$ cat src/rtl/knn_acc_core_multi_if.sv
// Handshake/bus bundle between the KNN accelerator core, its input buffer and the PE array.
// The core takes the slave view; the environment driving it takes the master view.
interface knn_acc_core_multi_if #(
  parameter int NUM_PE   = 4,
  parameter int SAMPLE_W = 32,
  parameter int ADDR_W   = 8,
  parameter int LINE_W   = 9,
  parameter int CNT_W    = 11
);
  logic                       start;
  logic                       abort;
  logic                       early_stop_en;
  logic [CNT_W-1:0]           threshold;
  logic [LINE_W-1:0]          num_lines;
  logic                       buf_rd_en;
  logic [ADDR_W-1:0]          buf_addr;
  logic [NUM_PE*SAMPLE_W-1:0] buf_rdata;
  logic [NUM_PE*SAMPLE_W-1:0] pe_sample_data;
  logic                       pe_classify_en;
  logic [NUM_PE-1:0]          pe_done;
  logic [NUM_PE-1:0]          pe_class;
  logic [CNT_W-1:0]           stress_count;
  logic                       busy;
  logic                       knn_done;
  logic                       knn_classification;
  logic                       timeout_err;

  modport slave (
    input  start, abort, early_stop_en, threshold, num_lines, buf_rdata, pe_done, pe_class,
    output buf_rd_en, buf_addr, pe_sample_data, pe_classify_en, stress_count, busy,
           knn_done, knn_classification, timeout_err
  );

  modport master (
    output start, abort, early_stop_en, threshold, num_lines, buf_rdata, pe_done, pe_class,
    input  buf_rd_en, buf_addr, pe_sample_data, pe_classify_en, stress_count, busy,
           knn_done, knn_classification, timeout_err
  );
endinterface

$ cat src/rtl/knn_acc_core_multi.sv
// KNN accelerator core controller: streams buffer lines to NUM_PE PEs, collects per-lane votes
// into a saturating stress count and issues a thresholded decision, with watchdog and abort.
module knn_acc_core_multi #(
  parameter int NUM_PE    = 4,
  parameter int SAMPLE_W  = 32,
  parameter int ADDR_W    = 8,
  parameter int BASE_ADDR = 1,
  parameter int LINE_W    = 9,
  parameter int CNT_W     = 11,
  parameter int TIMEOUT   = 1024
) (
  input  logic                    clk_i,
  input  logic                    rst_i,
  knn_acc_core_multi_if.slave     bus
);

  localparam int PC_W = $clog2(NUM_PE + 1);
  localparam int WD_W = $clog2(TIMEOUT + 1);

  typedef enum logic [2:0] {
    S_IDLE     = 3'd0,
    S_FETCH    = 3'd1,
    S_WAIT     = 3'd2,
    S_CLASSIFY = 3'd3,
    S_DONE     = 3'd4
  } state_e;

  state_e                     state_q;
  logic [LINE_W-1:0]          line_idx_q;
  logic [CNT_W-1:0]           count_q;
  logic [NUM_PE-1:0]          done_mask_q;
  logic [WD_W-1:0]            wdog_q;
  logic                       rd_en_q;
  logic [ADDR_W-1:0]          addr_q;
  logic [NUM_PE*SAMPLE_W-1:0] sample_q;
  logic                       classify_en_q;
  logic                       busy_q;
  logic                       done_q;
  logic                       class_q;
  logic                       timeout_q;

  logic [NUM_PE-1:0]          new_done_d;
  logic [NUM_PE-1:0]          mask_d;
  logic [CNT_W-1:0]           count_d;
  logic                       line_full_d;
  logic [LINE_W:0]            eff_lines_d;
  logic                       last_line_d;
  logic                       early_hit_d;
  logic [WD_W-1:0]            wdog_d;
  logic [ADDR_W-1:0]          next_addr_d;

  function automatic logic [PC_W-1:0] popcount(input logic [NUM_PE-1:0] v);
    logic [PC_W-1:0] c;
    c = '0;
    for (int i = 0; i < NUM_PE; i++) begin
      c = c + PC_W'(v[i]);
    end
    return c;
  endfunction

  function automatic logic [CNT_W-1:0] sat_add(input logic [CNT_W-1:0] a, input logic [PC_W-1:0] b);
    logic [CNT_W:0] s;
    s = {1'b0, a} + (CNT_W + 1)'(b);
    return s[CNT_W] ? {CNT_W{1'b1}} : s[CNT_W-1:0];
  endfunction

  // Only first done per lane per line counts; a num_lines of zero selects the maximum run length.
  always_comb begin
    new_done_d  = bus.pe_done & ~done_mask_q;
    mask_d      = done_mask_q | new_done_d;
    count_d     = sat_add(count_q, popcount(new_done_d & bus.pe_class));
    line_full_d = &mask_d;
    eff_lines_d = (bus.num_lines == '0) ? {1'b0, {LINE_W{1'b1}}} : {1'b0, bus.num_lines};
    last_line_d = (({1'b0, line_idx_q}) + {{LINE_W{1'b0}}, 1'b1}) == eff_lines_d;
    early_hit_d = bus.early_stop_en && (count_d >= bus.threshold);
    wdog_d      = wdog_q + WD_W'(1);
    next_addr_d = ADDR_W'(BASE_ADDR) + ADDR_W'(line_idx_q + LINE_W'(1));
  end

  // Controller FSM with all outputs registered; abort overrides every other event.
  always_ff @(posedge clk_i or posedge rst_i) begin
    if (rst_i) begin
      state_q       <= S_IDLE;
      line_idx_q    <= '0;
      count_q       <= '0;
      done_mask_q   <= '0;
      wdog_q        <= '0;
      rd_en_q       <= 1'b0;
      addr_q        <= '0;
      sample_q      <= '0;
      classify_en_q <= 1'b0;
      busy_q        <= 1'b0;
      done_q        <= 1'b0;
      class_q       <= 1'b0;
      timeout_q     <= 1'b0;
    end else begin
      rd_en_q       <= 1'b0;
      classify_en_q <= 1'b0;
      if (bus.abort) begin
        state_q     <= S_IDLE;
        line_idx_q  <= '0;
        count_q     <= '0;
        done_mask_q <= '0;
        wdog_q      <= '0;
        busy_q      <= 1'b0;
        done_q      <= 1'b0;
        class_q     <= 1'b0;
      end else begin
        case (state_q)
          S_IDLE, S_DONE: begin
            if (bus.start) begin
              state_q     <= S_FETCH;
              line_idx_q  <= '0;
              count_q     <= '0;
              done_mask_q <= '0;
              wdog_q      <= '0;
              rd_en_q     <= 1'b1;
              addr_q      <= ADDR_W'(BASE_ADDR);
              busy_q      <= 1'b1;
              done_q      <= 1'b0;
              class_q     <= 1'b0;
              timeout_q   <= 1'b0;
            end
          end
          S_FETCH: begin
            state_q <= S_WAIT;
          end
          S_WAIT: begin
            state_q       <= S_CLASSIFY;
            sample_q      <= bus.buf_rdata;
            classify_en_q <= 1'b1;
            wdog_q        <= '0;
          end
          S_CLASSIFY: begin
            count_q <= count_d;
            // A line completing in the watchdog's last cycle is treated as a normal completion.
            if (line_full_d) begin
              done_mask_q <= '0;
              line_idx_q  <= line_idx_q + LINE_W'(1);
              if (last_line_d || early_hit_d) begin
                state_q <= S_DONE;
                busy_q  <= 1'b0;
                done_q  <= 1'b1;
                class_q <= (count_d >= bus.threshold);
              end else begin
                state_q <= S_FETCH;
                rd_en_q <= 1'b1;
                addr_q  <= next_addr_d;
              end
            end else if (wdog_d == WD_W'(TIMEOUT)) begin
              state_q     <= S_DONE;
              done_mask_q <= mask_d;
              busy_q      <= 1'b0;
              done_q      <= 1'b1;
              class_q     <= (count_d >= bus.threshold);
              timeout_q   <= 1'b1;
            end else begin
              done_mask_q <= mask_d;
              wdog_q      <= wdog_d;
            end
          end
          default: begin
            state_q <= S_IDLE;
            busy_q  <= 1'b0;
          end
        endcase
      end
    end
  end

  assign bus.buf_rd_en          = rd_en_q;
  assign bus.buf_addr           = addr_q;
  assign bus.pe_sample_data     = sample_q;
  assign bus.pe_classify_en     = classify_en_q;
  assign bus.stress_count       = count_q;
  assign bus.busy               = busy_q;
  assign bus.knn_done           = done_q;
  assign bus.knn_classification = class_q;
  assign bus.timeout_err        = timeout_q;

endmodule
$ cat src/flat_wrapper.sv
// flat-port wrapper written by rule: the top's interface ports become plain ports
module knn_acc_core_multi_flat 
#(
  parameter int NUM_PE    = 4,
  parameter int SAMPLE_W  = 32,
  parameter int ADDR_W    = 8,
  parameter int BASE_ADDR = 1,
  parameter int LINE_W    = 9,
  parameter int CNT_W     = 11,
  parameter int TIMEOUT   = 1024
)
  (clk_i, rst_i, bus_start, bus_abort, bus_early_stop_en, bus_threshold, bus_num_lines, bus_buf_rdata, bus_pe_done, bus_pe_class, bus_buf_rd_en, bus_buf_addr, bus_pe_sample_data, bus_pe_classify_en, bus_stress_count, bus_busy, bus_knn_done, bus_knn_classification, bus_timeout_err);
  knn_acc_core_multi_if #(.NUM_PE(NUM_PE), .SAMPLE_W(SAMPLE_W), .ADDR_W(ADDR_W), .LINE_W(LINE_W), .CNT_W(CNT_W)) bus_i ();
  input  logic clk_i;
  input  logic rst_i;
  input wire logic [$bits(bus_i.start)-1:0] bus_start;
  input wire logic [$bits(bus_i.abort)-1:0] bus_abort;
  input wire logic [$bits(bus_i.early_stop_en)-1:0] bus_early_stop_en;
  input wire logic [$bits(bus_i.threshold)-1:0] bus_threshold;
  input wire logic [$bits(bus_i.num_lines)-1:0] bus_num_lines;
  input wire logic [$bits(bus_i.buf_rdata)-1:0] bus_buf_rdata;
  input wire logic [$bits(bus_i.pe_done)-1:0] bus_pe_done;
  input wire logic [$bits(bus_i.pe_class)-1:0] bus_pe_class;
  output wire logic [$bits(bus_i.buf_rd_en)-1:0] bus_buf_rd_en;
  output wire logic [$bits(bus_i.buf_addr)-1:0] bus_buf_addr;
  output wire logic [$bits(bus_i.pe_sample_data)-1:0] bus_pe_sample_data;
  output wire logic [$bits(bus_i.pe_classify_en)-1:0] bus_pe_classify_en;
  output wire logic [$bits(bus_i.stress_count)-1:0] bus_stress_count;
  output wire logic [$bits(bus_i.busy)-1:0] bus_busy;
  output wire logic [$bits(bus_i.knn_done)-1:0] bus_knn_done;
  output wire logic [$bits(bus_i.knn_classification)-1:0] bus_knn_classification;
  output wire logic [$bits(bus_i.timeout_err)-1:0] bus_timeout_err;
  assign bus_i.start = bus_start;
  assign bus_i.abort = bus_abort;
  assign bus_i.early_stop_en = bus_early_stop_en;
  assign bus_i.threshold = bus_threshold;
  assign bus_i.num_lines = bus_num_lines;
  assign bus_i.buf_rdata = bus_buf_rdata;
  assign bus_i.pe_done = bus_pe_done;
  assign bus_i.pe_class = bus_pe_class;
  assign bus_buf_rd_en = bus_i.buf_rd_en;
  assign bus_buf_addr = bus_i.buf_addr;
  assign bus_pe_sample_data = bus_i.pe_sample_data;
  assign bus_pe_classify_en = bus_i.pe_classify_en;
  assign bus_stress_count = bus_i.stress_count;
  assign bus_busy = bus_i.busy;
  assign bus_knn_done = bus_i.knn_done;
  assign bus_knn_classification = bus_i.knn_classification;
  assign bus_timeout_err = bus_i.timeout_err;
  knn_acc_core_multi #(.NUM_PE(NUM_PE), .SAMPLE_W(SAMPLE_W), .ADDR_W(ADDR_W), .BASE_ADDR(BASE_ADDR), .LINE_W(LINE_W), .CNT_W(CNT_W), .TIMEOUT(TIMEOUT)) u_core (.clk_i(clk_i), .rst_i(rst_i), .bus(bus_i));
endmodule
$ cat config.mk
export PLATFORM = ihp-sg13g2
export DESIGN_NAME = knn_acc_core_multi_flat
export DESIGN_NICKNAME = d
export VERILOG_FILES = /design/src/rtl/knn_acc_core_multi_if.sv /design/src/rtl/knn_acc_core_multi.sv /design/src/flat_wrapper.sv
export SDC_FILE = /design/constraint.sdc
export NUM_CORES = 1
export LEC_CHECK = 0
export BUFFER_PORTS_ARGS = -buffer_cell sg13g2_buf_2
export CAP_MARGIN = 5
export CELL_PAD_IN_SITES_DETAIL_PLACEMENT = 0
export CELL_PAD_IN_SITES_GLOBAL_PLACEMENT = 2
export CORE_MARGIN = 20
export CORE_UTILIZATION = 31
export CTS_CLUSTER_DIAMETER = 60
export DETAILED_ROUTE_END_ITERATION = 10
export PLACE_DENSITY_LB_ADDON = 0.1
export SLEW_MARGIN = 10
export SYNTH_ARGS = -nofsm -noshare
export SYNTH_HDL_FRONTEND = slang
export SYNTH_SLANG_ARGS = --single-unit
export TNS_END_PERCENT = 20
$ cat constraint.sdc
create_clock -name clk_i -period 4.5 [get_ports clk_i]
set_clock_uncertainty 0.15 [all_clocks]
set_input_delay 0.9 -clock clk_i [delete_from_list [all_inputs] [get_ports clk_i]]
set_output_delay 0.9 -clock clk_i [all_outputs]
set_load 0.05 [all_outputs]
==> results.py <==
metrics = {
    "clock_tree": {
        "clock_path_buffers": 3,
        "clk_latency_ns": 0.38,
        "cts_tree": "built",
        "clk_pin_slew_worst_paths_ns": 0.03,
        "cts_resized": 0,
        "numCtsBuffers": 49,
        "post-cts-setup-buffers": 0,
        "cts_hold_buf": 0,
        "h-tree-depth": 5,
        "clock-sinks": 180,
        "root_buffer": "buf_8",
    },
    "power_and_ir_drop": {
        "leakagePower_nw": 1920,
        "max-vdd-ir-drop_v": 0.00379,
        "power_density_mw_per_mm2": 349,
        "p_total_w": 0.00705,
    },
    "setup_path": {
        "slowest_stage": "o21ai_1",
        "worstSetupPathType": "in2reg",
        "end_kind": "flop",
        "cp_num_buf_inv": 4,
        "cp_max_fo": 8,
        "required_ns": 4.60,
        "cpMostUsedCell": "buf_1",
        "worst_setup_path_start_kind": "primary input",
        "crit_family": "compound AO/OA/AOI/OAI gates",
        "cp_slowest_stage_delay_ns": 0.30,
        "path_cells": "buf_2, nand3b_1, or4_1, a22oi_1, a21oi_2, buf_1, nor3_2, mux2_1, nor2b_1, or4_1, a221oi_1, o21ai_1, buf_1, buf_1, o21ai_1",
        "critical_path_arrival_ns": 3.63,
    },
    "logic_synthesis": {
        "synth-seq-cells": 180,
        "netlist_area_mm2": 0.0156,
        "synth_warnings": 1,
        "ys_seq_area_share_pct": 56.5,
        "syn_inst": 785,
        "syn_nets": 946,
        "synthDistinctLibCells": 32,
        "avgSynthCellArea_um2": 19.9,
    },
    "timing": {
        "tns_ns": 0,
        "fmax_mhz": 283,
        "rsz0062_at_grt": "no",
        "min_period_ns": 3.53,
        "drv_slew": 0,
        "worst_slew_pin_slew_ns": 0.519,
        "setup_viol": 0,
        "setup_slack_ns": 0.968,
        "worst_slew_margin_rel_pct": 79.3,
        "hold_viol": 0,
        "fin_crit_sh_pct": 78.5,
        "drv_fanout": 1,
    },
    "run_status": {
        "violations": "fanout limit",
        "status": "finished with violations",
    },
    "run": {
        "maxCapViolations": 0,
    },
    "floorplanning": {
        "core_mm2": 0.0491,
        "taps": 0,
        "start_util_pct": 31.8,
        "fp.dieArea_mm2": 0.0699,
        "num_rows": 58,
        "die_h_um": 264,
        "die_w_um": 264,
        "ioPinCount": 314,
    },
    "grt": {
        "first_global_vias": 7723,
        "grt_first_pass_wirelength_mm": 58.0,
        "antenna_found_initial": 0,
        "track_usage_pct": 7.35,
        "grt-ovfl-total": 0,
        "grt_max_degree": 17,
    },
    "place": {
        "numPortBuffers": 313,
        "dp_slack_ns": 0.556,
        "hpwl_mm": 32.4,
        "gp_congestion": 0.521,
    },
    "routing": {
        "route.detailed.drc": 0,
        "via_per_inst": 5.90,
        "wl_per_cell_um": 33.8,
        "via_count": 6999,
        "first_pass_iters": 4,
        "antenna_left": 0,
        "wl_mm": 40.1,
        "drt_iter0_drc": 259,
    },
    "finish": {
        "final_cell_mix": "buf_2 (317), dfrbpq_1 (180), mux2_1 (136), o21ai_1 (80), buf_1 (75)",
        "syn2layout_area_growth_pct": 29.2,
        "nNetsFinal": 1338,
        "final_common_cell": "buf_2",
        "antenna_cells": 0,
        "final_util_pct": 41.1,
        "drive_gt1_share_pct": 31.4,
    },
    "worst_hold_path": {
        "hold_path_class": "reg2reg",
    },
}
[layout make-up]
class / instances / area [µm²]
clock buffers: 49 / 1500
clock inverters: 12 / 65.3
flip-flops and latches: 180 / 8820
multi-input cells: 529 / 6230
repair buffers: 392 / 3420
inverters: 25 / 136
fillers: 3090 / 29000
[final timing paths]
check | slack, ns | end | cells after the start | startpoint
setup / recovery | 0.97 | u_core.bus.buf_addr[2] | 15 | bus_pe_done[1]
hold / removal | 0.13 | u_core.bus.timeout_err | 2 | u_core.bus.timeout_err
setup reg to reg | 1.34 | u_core.bus.buf_addr[2] | 14 | u_core.done_mask_q[1]
hold reg to reg | 0.13 | u_core.bus.timeout_err | 2 | u_core.bus.timeout_err
max in group asynchronous | 2.52 | u_core.line_idx_q[2] | 6 | rst_i
min in group asynchronous | 0.83 | u_core.bus.pe_sample_data[29] | 3 | rst_i
[tightest hold or removal path: stages (launching register included)]
cell,delay [ns]
dfrbpq_1,0.18
a21oi_1,0.04
nor2_1,0.03
[power breakdown]
part / switching [W] / internal, W / total (W)
clock: 0.000534 / 0.00106 / 0.00160
combinational: 0.00150 / 0.000777 / 0.00227
sequential: 0.000180 / 0.00299 / 0.00317
total: 0.00221 / 0.00483 / 0.00705
[state kept, by name, indices dropped and copies added (netlist names), 3 cells and up]
name                       flops
u_core.bus.pe_sample_data    128
u_core.bus.stress_count       11
u_core.wdog_q                 11
u_core.line_idx_q              9
u_core.bus.buf_addr            8
u_core.done_mask_q             4
u_core.state_q                 3
[metrics by stage]
stage          area [µm²]  instances  hold WS, ns
5_1_grt             20200       1187        0.142
3_3_place_gp        18600       1126        0.131
4_1_cts             20200       1187        0.141
3_5_place_dp        18600       1126        0.133
2_1_floorplan       15600        785        0.119
6_report            20200       1187        0.134
[cells by family after synthesis]
kind of cell    share of synthesized area (%)
flops                                    56.5
buf+inv                                  3.59
compound gates                           8.60
mux                                      15.8
xor+xnor                                 2.05
simple gates                             13.5
[Yosys cell counts (all sizes together)]
library cell | number | area, µm²
a21o | 8 | 102
a21oi | 33 | 305
a221oi | 4 | 58.1
a22oi | 14 | 152
and2 | 17 | 154
and3 | 6 | 76.2
and4 | 5 | 72.6
buf | 51 | 425
dfrbpq | 180 | 8820
inv | 25 | 136
mux2 | 136 | 2470
nand2 | 43 | 312
nand2b | 13 | 118
nand3 | 30 | 272
nand3b | 6 | 76.2
nand4 | 3 | 32.7
nor2 | 50 | 363
nor2b | 12 | 109
nor3 | 19 | 201
nor4 | 7 | 98.0
o21ai | 80 | 726
or2 | 14 | 127
or3 | 5 | 63.5
or4 | 2 | 29.0
xnor2 | 16 | 232
xor2 | 6 | 87.1
[metal layers]
| layer | vias up | global-route usage (%) | wire length (µm) |
|---|---|---|---|
| Metal4 | 0 | 0 | 142 |
| Metal2 | 3288 | 16.3 | 19600 |
| Metal5 | - | 0 | 0 |
| Metal1 | 3682 | - | - |
| Metal3 | 29 | 13.3 | 20400 |
No activity file was read; power rests on OpenSTA's default activity.
